$ cat config.mk
export PLATFORM = asap7
export DESIGN_NAME = frame_serializer
export DESIGN_NICKNAME = d
export VERILOG_FILES = /design/src/rtl/frame_serializer.sv
export SDC_FILE = /design/constraint.sdc
export NUM_CORES = 2
export LEC_CHECK = 0
export BUFFER_PORTS_ARGS = -buffer_cell BUFx2_ASAP7_75t_R
export CAP_MARGIN = 20
export CORE_AREA = 1 1 53.4 53.6
export CORNER = TC
export DETAILED_ROUTE_END_ITERATION = 10
export DIE_AREA = 0 0 54.4 54.6
export GPL_TIMING_DRIVEN = 0
export HOLD_SLACK_MARGIN = 2.0
export PLACE_DENSITY = 0.57
export SYNTH_ARGS = -nofsm -noshare
export SYNTH_HDL_FRONTEND = slang
export SYNTH_SLANG_ARGS = --single-unit
$ cat constraint.sdc
# times in ps, capacitances in fF
create_clock -name clk -period 400 [get_ports clk]
set_input_delay 20 -clock clk [delete_from_list [all_inputs] [get_ports clk]]
set_output_delay 20 -clock clk [all_outputs]
set_load 1 [all_outputs]
$ cat src/rtl/frame_serializer.sv
// frame_serializer
//   Latches one N-sample windowed frame in a single cycle and replays it as a
//   sample-per-beat stream, so the upstream window stage never waits on the
//   downstream spectral stage. Frames that arrive while a stream is still in
//   progress are counted as drops. A frame arriving exactly on the last-beat
//   acceptance is loaded without a gap.
//
// Ports
//   clk, rst    : single clock, synchronous active-high reset
//   in          : N x DATA_W frame, element 0 is the oldest sample
//   in_valid    : one-cycle pulse qualifying `in`
//   out_data    : current sample (0 when no frame is held)
//   out_valid   : stream beat available
//   out_ready   : consumer accepts the beat on out_valid && out_ready
//   out_index   : position of the current sample within its frame
//   out_first   : current beat is sample 0
//   out_last    : current beat is sample N-1
//   busy        : a frame is held and not yet fully streamed
//   drop_count  : saturating count of frames dropped while busy
//   state_dbg   : raw FSM state (0 = IDLE, 1 = STREAM)
//
// Handshake: a beat transfers on every rising edge where out_valid and
// out_ready are both high. Once out_valid rises it stays high, and out_data,
// out_index, out_first and out_last hold their values, until that beat
// transfers. out_valid never depends on out_ready.

module frame_serializer #(
  parameter int DATA_W = 12,
  parameter int N      = 128,
  localparam int IW    = $clog2(N)
) (
  input  logic              clk,
  input  logic              rst,
  input  logic [DATA_W-1:0] in [0:N-1],
  input  logic              in_valid,
  output logic [DATA_W-1:0] out_data,
  output logic              out_valid,
  input  logic              out_ready,
  output logic [IW-1:0]     out_index,
  output logic              out_first,
  output logic              out_last,
  output logic              busy,
  output logic [7:0]        drop_count,
  output logic              state_dbg
);

  typedef enum logic {
    IDLE   = 1'b0,
    STREAM = 1'b1
  } state_t;

  state_t            state;
  logic [DATA_W-1:0] frame_buf [0:N-1];
  logic [IW-1:0]     index;
  logic [IW-1:0]     index_nxt;
  logic              accept;
  logic              last_acc;
  logic              load;
  logic              drop;

  always_comb begin
    accept    = out_valid && out_ready;
    last_acc  = accept && out_last;
    // A new frame is taken when nothing is held, or when the held frame
    // finishes on this very edge (gap-free back-to-back frames).
    load      = in_valid && (!out_valid || last_acc);
    drop      = in_valid && out_valid && !last_acc;
    index_nxt = index + IW'(1);
  end

  // Frame storage carries no reset; its contents only matter once a load
  // has put the FSM into STREAM.
  always_ff @(posedge clk) begin
    if (load && !rst) begin
      for (int i = 0; i < N; i++) begin
        frame_buf[i] <= in[i];
      end
    end
  end

  always_ff @(posedge clk) begin
    if (rst) begin
      state      <= IDLE;
      index      <= '0;
      drop_count <= '0;
      out_data   <= '0;
      out_first  <= 1'b0;
      out_last   <= 1'b0;
    end else begin
      if (drop && drop_count != 8'hFF) begin
        drop_count <= drop_count + 8'd1;
      end

      if (load) begin
        // Sample 0 comes straight from the input bus because the buffer
        // is being written on this same edge.
        state     <= STREAM;
        index     <= '0;
        out_data  <= in[0];
        out_first <= 1'b1;
        out_last  <= 1'b0;
      end else if (last_acc) begin
        state     <= IDLE;
        index     <= '0;
        out_data  <= '0;
        out_first <= 1'b0;
        out_last  <= 1'b0;
      end else if (accept) begin
        index     <= index_nxt;
        out_data  <= frame_buf[index_nxt];
        out_first <= 1'b0;
        out_last  <= (index_nxt == IW'(N - 1));
      end
    end
  end

  assign out_valid = (state == STREAM);
  assign busy      = out_valid;
  assign out_index = index;
  assign state_dbg = state;

endmodule

# Word-level counts from Yosys, hierarchy flattened
# Memory sizes are Yosys's and may differ from the RTL's.
# Index checks and enable logic that the tools add are counted.
[classes]
n_addsub = 2
n_eq_ne = 2
mux = 10
n_reduce_logical = 14
[ops]
columns = ["op", "n"]
rows = [
  ["$mux 12", 3],
  ["$add 8x1->8 const B", 1],
  ["$ne 8x8->1 const B", 1],
  ["$add 7x1->7 const B", 1],
  ["$eq 7x7->1 const B", 1],
  ["$logic_and 1x1->1", 7],
  ["$mux 1", 7],
  ["$logic_not 1->1", 3],
  ["$reduce_bool 3->1", 1],
  ["$reduce_or 3->1", 1],
  ["$reduce_bool 2->1", 1],
  ["$logic_or 1x1->1", 1],
]
[word_totals]
register_bits = 30
ram_bits = 1536
inputBits = 1540
output_inout_bits = 32
wordCells = 35
mem_count = 1
[mem_list]
columns = ["memory", "depth", "width", "rd", "rd_clocked_by_memory_dff", "wr", "line", "rtl"]
rows = [
  ["frame_buf", 128, 12, 1, 0, 128, "53", "logic [DATA_W-1:0] frame_buf [0:N-1];"],
]

# Logic depth before layout (Yosys ltp)
[logic_depth]
word_depth = 7
mapped_depth = 13
mapped_depth_nobuf = 8

# Worst setup path before layout
# Ideal clock, no wire load.
[synth_path]
kind = "reg-to-reg"
startpoint = "register index[1], in the netlist out_index[1]"
endpoint = "register out_data[7]"
setup_time_ps = 19.7
arrival_ps = 390.0
t_required_ps = 380.3
path_slack_ps = -9.7
stages_incl_launch_ff = 12
path_buffers = 5
synth_period_minus_slack_ps = 409.7
path_cell_list = "DFFHQNx1 -> BUFx6f -> BUFx4f -> BUFx2 -> BUFx3 -> BUFx2 -> OR3x1 -> AO32x1 -> OA211x2 -> OR4x1 -> NOR2x1 -> OA31x2"
[synth_between]
elab_chain_len = 5
[synth_lines]
columns = ["item", "line", "rtl"]
rows = [
  ["start: declaration", "54", "logic [IW-1:0] index;"],
  ["start signal: assignment", "109", "index <= index_nxt;"],
  ["$add 7x1->7", "68", "index_nxt = index + IW'(1);"],
  ["$mem_v2 128x12", "--", ""],
  ["$mux 12", "108", "end else if (accept) begin"],
  ["$mux 12", "102", "end else if (last_acc) begin"],
  ["$mux 12", "94", "if (load) begin"],
  ["end signal: assignment", "99", "out_data <= in[0];"],
  ["end signal: assignment", "110", "out_data <= frame_buf[index_nxt];"],
  ["end: declaration", "36", "output logic [DATA_W-1:0] out_data,"],
]
# Every way passes these cells. The select of a mux whose other input is x is not followed.
# A chain may end at the register's enable or synchronous reset.

# Final worst setup path
[layout_path]
startpoint = "register index[3], in the netlist out_index[3]"
endpoint = "register out_data[4]"
# Same word-level chain as after synthesis.

==> impl_metrics.env <==
export IMPL_status="finished with violations"
export IMPL_violations="hold timing, setup timing"
export IMPL_ys_warn_count=1
export IMPL_io_pin_count=1572
export IMPL_slew_headroom_pct=52.94
export IMPL_max_stage_delay_ps=62
export IMPL_combPwrFrac_pct=26.6
export IMPL_drc=0
export IMPL_p_int_mw=10.78
export IMPL_path_class="reg -> reg"
export IMPL_crit_top_cell="BUFx4f"
export IMPL_critPathSlowestCell="OR4x2"
export IMPL_coreArea_um2=2741
export IMPL_p_leak_nw=1457
export IMPL_layout_nets=15604
export IMPL_power_mw=15.14
export IMPL_synth_xor_area_share_pct=0.1278
export IMPL_fillerInstances=13182
export IMPL_drive_above_1_share_pct=57.85
export IMPL_rsz0062_at_grt="yes"
export IMPL_place_ws_ps=-212.4
export IMPL_switching_share_pct=28.83
export IMPL_hold_violations=1009
export IMPL_synthesis_area_um2=1016
export IMPL_path_delay_family="buffers and inverters"
export IMPL_m2_length_um=19800
export IMPL_grt_first_pass_wirelength_um=81970
export IMPL_die_w_um=54.40
export IMPL_highest_layer="M7"
export IMPL_die_area_um2=2970
export IMPL_critPathMaxFanout=10
export IMPL_antenna_left=0
export IMPL_wl_m3_um=30760
export IMPL_syn_area_per_cell_um2=0.1298
export IMPL_period_needed_ps=511.6
export IMPL_grt_max_degree=27
export IMPL_hpwl_um=50250
export IMPL_synth_fp_nets=9363
export IMPL_drt_pass1_iterations=6
export IMPL_yosysUniqueCellTypes=43
export IMPL_critPathArrivalTime_ps=601
export IMPL_root_buffer="BUFx16f"
export IMPL_grt_pass1_vias=88874
export IMPL_p_clk_share_pct=29.9
export IMPL_synth_comb_area_leader="compound AO/OA/AOI/OAI gates"
export IMPL_postLayoutCoreUtil_pct=56.83
export IMPL_vias=123595
export IMPL_route_detailed_wl_per_inst_um=4.822
export IMPL_yosys_area_share_simple_pct=20.94
export IMPL_drv_slew=0
export IMPL_initial_core_util_pct=37.05
export IMPL_dr_wl_m4_um=14290
export IMPL_tightest_slew_ps=150.6
export IMPL_area_growth_pct=53.38
export IMPL_htreeDepth=3
export IMPL_rows=194
export IMPL_drt_total_wl_um=70990
export IMPL_worst_path_buf_inv=4
export IMPL_ys_seq_area_share_pct=44.96
export IMPL_setup_tns_ps=-1601
export IMPL_cts_buffers=89
export IMPL_power_density_nw_per_um2=9721
export IMPL_grt_usage_pct=25.79
export IMPL_port_buffers=1571
export IMPL_die_h_um=54.60
export IMPL_via_per_inst=8.395
export IMPL_crit_path_cell_trace="BUFx4f -> INVx2 -> XNOR2x2 -> BUFx3 -> BUFx4f -> AO221x1 -> AO32x1 -> OR4x2 -> AOI221x1"
export IMPL_synthAdderAreaFrac_pct=0
export IMPL_cap_violations=0
export IMPL_seq_power_share_pct=43.5
export IMPL_period_share_pct=127.9
export IMPL_drt_iter0_drc=2773
export IMPL_synth_compound_area_share_pct=27.37
export IMPL_diodes=0
export IMPL_clock_tree_buffer_depth=3
export IMPL_startpoint_type="register"
export IMPL_cts_num_sinks=1566
export IMPL_finalSetupViolations=161
export IMPL_synth_seq_cells=1566
export IMPL_fin_hold_ws_ps=-40.15
export IMPL_tritoncts="built"
export IMPL_peakVddDrop_mv=5.451
export IMPL_synth_cells=7823
export IMPL_max_clock_freq_ghz=1.955
export IMPL_cp_end_kind="register"
export IMPL_grt_remaining_overflow=0
export IMPL_required_ps=489
export IMPL_insertion_delay_ps=118
export IMPL_hold_path_class="in -> reg"
export IMPL_gp_congestion=0.7039
export IMPL_cts_reportedPaths_clkPinSlew_ps=22
export IMPL_netSwitchingPower_mw=4.365
export IMPL_setup_ws_ps=-111.6
export IMPL_finClkSkew_ps=17.18
-- placed cells by master (no fill, tap or decap), types with 46 or more instances in the layout --
master,synthesis,routed
AO21x1,1911,1909
BUFx3,15,153
NOR2x1,1184,1179
AOI21x1,51,51
BUFx12f,0,66
BUFx4f,4,77
BUFx6f,6,77
OA211x2,383,383
DFFHQNx1,1566,1565
AND2x2,606,596
BUFx24,0,87
OR3x1,179,179
AO221x1,131,131
OA22x2,79,79
OAI22x1,46,46
NAND2x1,319,311
AND3x1,57,55
INVx1,421,418
BUFx2,629,6448
-- worst register-to-register path: cells and delay by family, from the launching register on --
kind | cells | stage delay, ps
AOI/OAI and AO/OA | 3 | 140
xor gates and xnor gates | 1 | 58
buffers and inverters | 4 | 177
DFF | 1 | 52
and+or+nand+nor | 1 | 62
-- power by group through the flow --
stage          clock [mW]  combinational [mW]  sequential [mW]
2_1_floorplan           0                2.23             6.53
4_1_cts              4.43                3.42             6.57
3_5_place_dp            0                3.02             6.71
5_1_grt              4.57                4.08             6.60
6_report             4.52                4.03             6.59
3_3_place_gp            0                3.00             6.71
-- registers in the layout, summed over array words and instances (netlist names) --
signal / flops
busy: 1
drop_count: 8
frame_buf: 1536
out_data: 12
out_first: 1
out_index: 7
out_last: 1
-- kinds of logic after synthesis --
group,Yosys count
XOR/XNOR,8
flip-flops,1566
AO/OA/AOI/OAI,2755
buffers and inverters,1076
AND/OR/NAND/NOR,2418
-- synthesized netlist by cell type, drive strengths merged --
| master | number | area, µm² |
|---|---|---|
| AO22 | 3 | 0.3937 |
| NAND2 | 319 | 27.91 |
| AO21 | 1911 | 167.2 |
| OR2 | 21 | 1.837 |
| AO222 | 2 | 0.3499 |
| AND2 | 608 | 53.30 |
| OA21 | 34 | 3.470 |
| DFFHQN | 1566 | 456.6 |
| NOR2 | 1185 | 103.7 |
| OA22 | 79 | 11.52 |
| BUF | 654 | 48.51 |
| AND4 | 15 | 1.531 |
| OAI22 | 46 | 6.707 |
| OA211 | 383 | 44.67 |
| NOR3 | 1 | 0.2916 |
| AOI221 | 13 | 2.654 |
| OA33 | 5 | 0.7290 |
| OA222 | 31 | 5.424 |
| AO221 | 131 | 19.10 |
| OR3 | 179 | 15.66 |
| AOI211 | 18 | 3.149 |
| AO211 | 1 | 0.2333 |
| OR5 | 2 | 0.2333 |
| OA221 | 1 | 0.2333 |
| AND5 | 1 | 0.1166 |
| OA31 | 7 | 1.531 |
| AOI21 | 51 | 5.949 |
| NAND3 | 1 | 0.1604 |
| AND3 | 57 | 4.986 |
| XNOR2 | 8 | 1.298 |
| AO32 | 21 | 2.449 |
| OR4 | 29 | 2.960 |
| OAI21 | 16 | 1.866 |
| AO31 | 1 | 0.2333 |
| INV | 422 | 18.47 |
| AOI22 | 1 | 0.1458 |
-- area by class of cell --
type                    instances  area, µm²  share of cell area [%]
clock buffers                 133      45.65                   2.931
clock inverters                32      6.153                  0.3950
plain buffers                 652      68.04                   4.368
inverters                     422      18.60                   1.194
multi-input cells            5181      493.7                   31.69
flip-flops and latches       1566      456.7                   29.32
repair buffers               6152      451.9                   29.01
well taps                     584      17.03                   1.093
-- per-stage QoR --
stage	hold slack, ps	std cells	cell area, µm²
after floorplan	28.20	7823	1016
after global placement	44.92	9978	1147
after detailed placement	45.18	9978	1147
after CTS	-81.31	12246	1373
after global routing	-44.26	14722	1558
final	-40.15	14722	1558
-- routing by layer --
| metal | global-route usage [%] | vias to the layer above |
|---|---|---|
| M5 | 11.32 | 227 |
| M2 | 50.67 | 64923 |
| M7 | 0.1040 | - |
| M4 | 18.11 | 3281 |
| M3 | 47.81 | 16118 |
| M1 | - | 39021 |
| M6 | 0 | 25 |
-- final timing paths --
path                                                    to                        from  cells past startpoint  slack [ps]
worst min register to register  drop_count[0]$_SDFFE_PP0P_  drop_count[0]$_SDFFE_PP0P_                      1          64
worst min-delay path            frame_buf[85][5]$_DFFE_PP_                     in[509]                      4         -40
worst max register to register    out_data[4]$_SDFFE_PP0P_   out_index[3]$_SDFFE_PP0P_                      9        -112
worst max-delay path              out_data[4]$_SDFFE_PP0P_   out_index[3]$_SDFFE_PP0P_                      9        -112
-- what timing repair did --
action | CTS | global route
pin swaps | 42 | 23
endpoints found under the hold margin | 1566 | 1561
hold buffers | 2042 | 2455
setup endpoints to repair | 335 | 157
gates cloned | 6 | 1
resized for setup | 690 | 95
setup buffers | 57 | 20
Power figures use the tool's default switching activity.
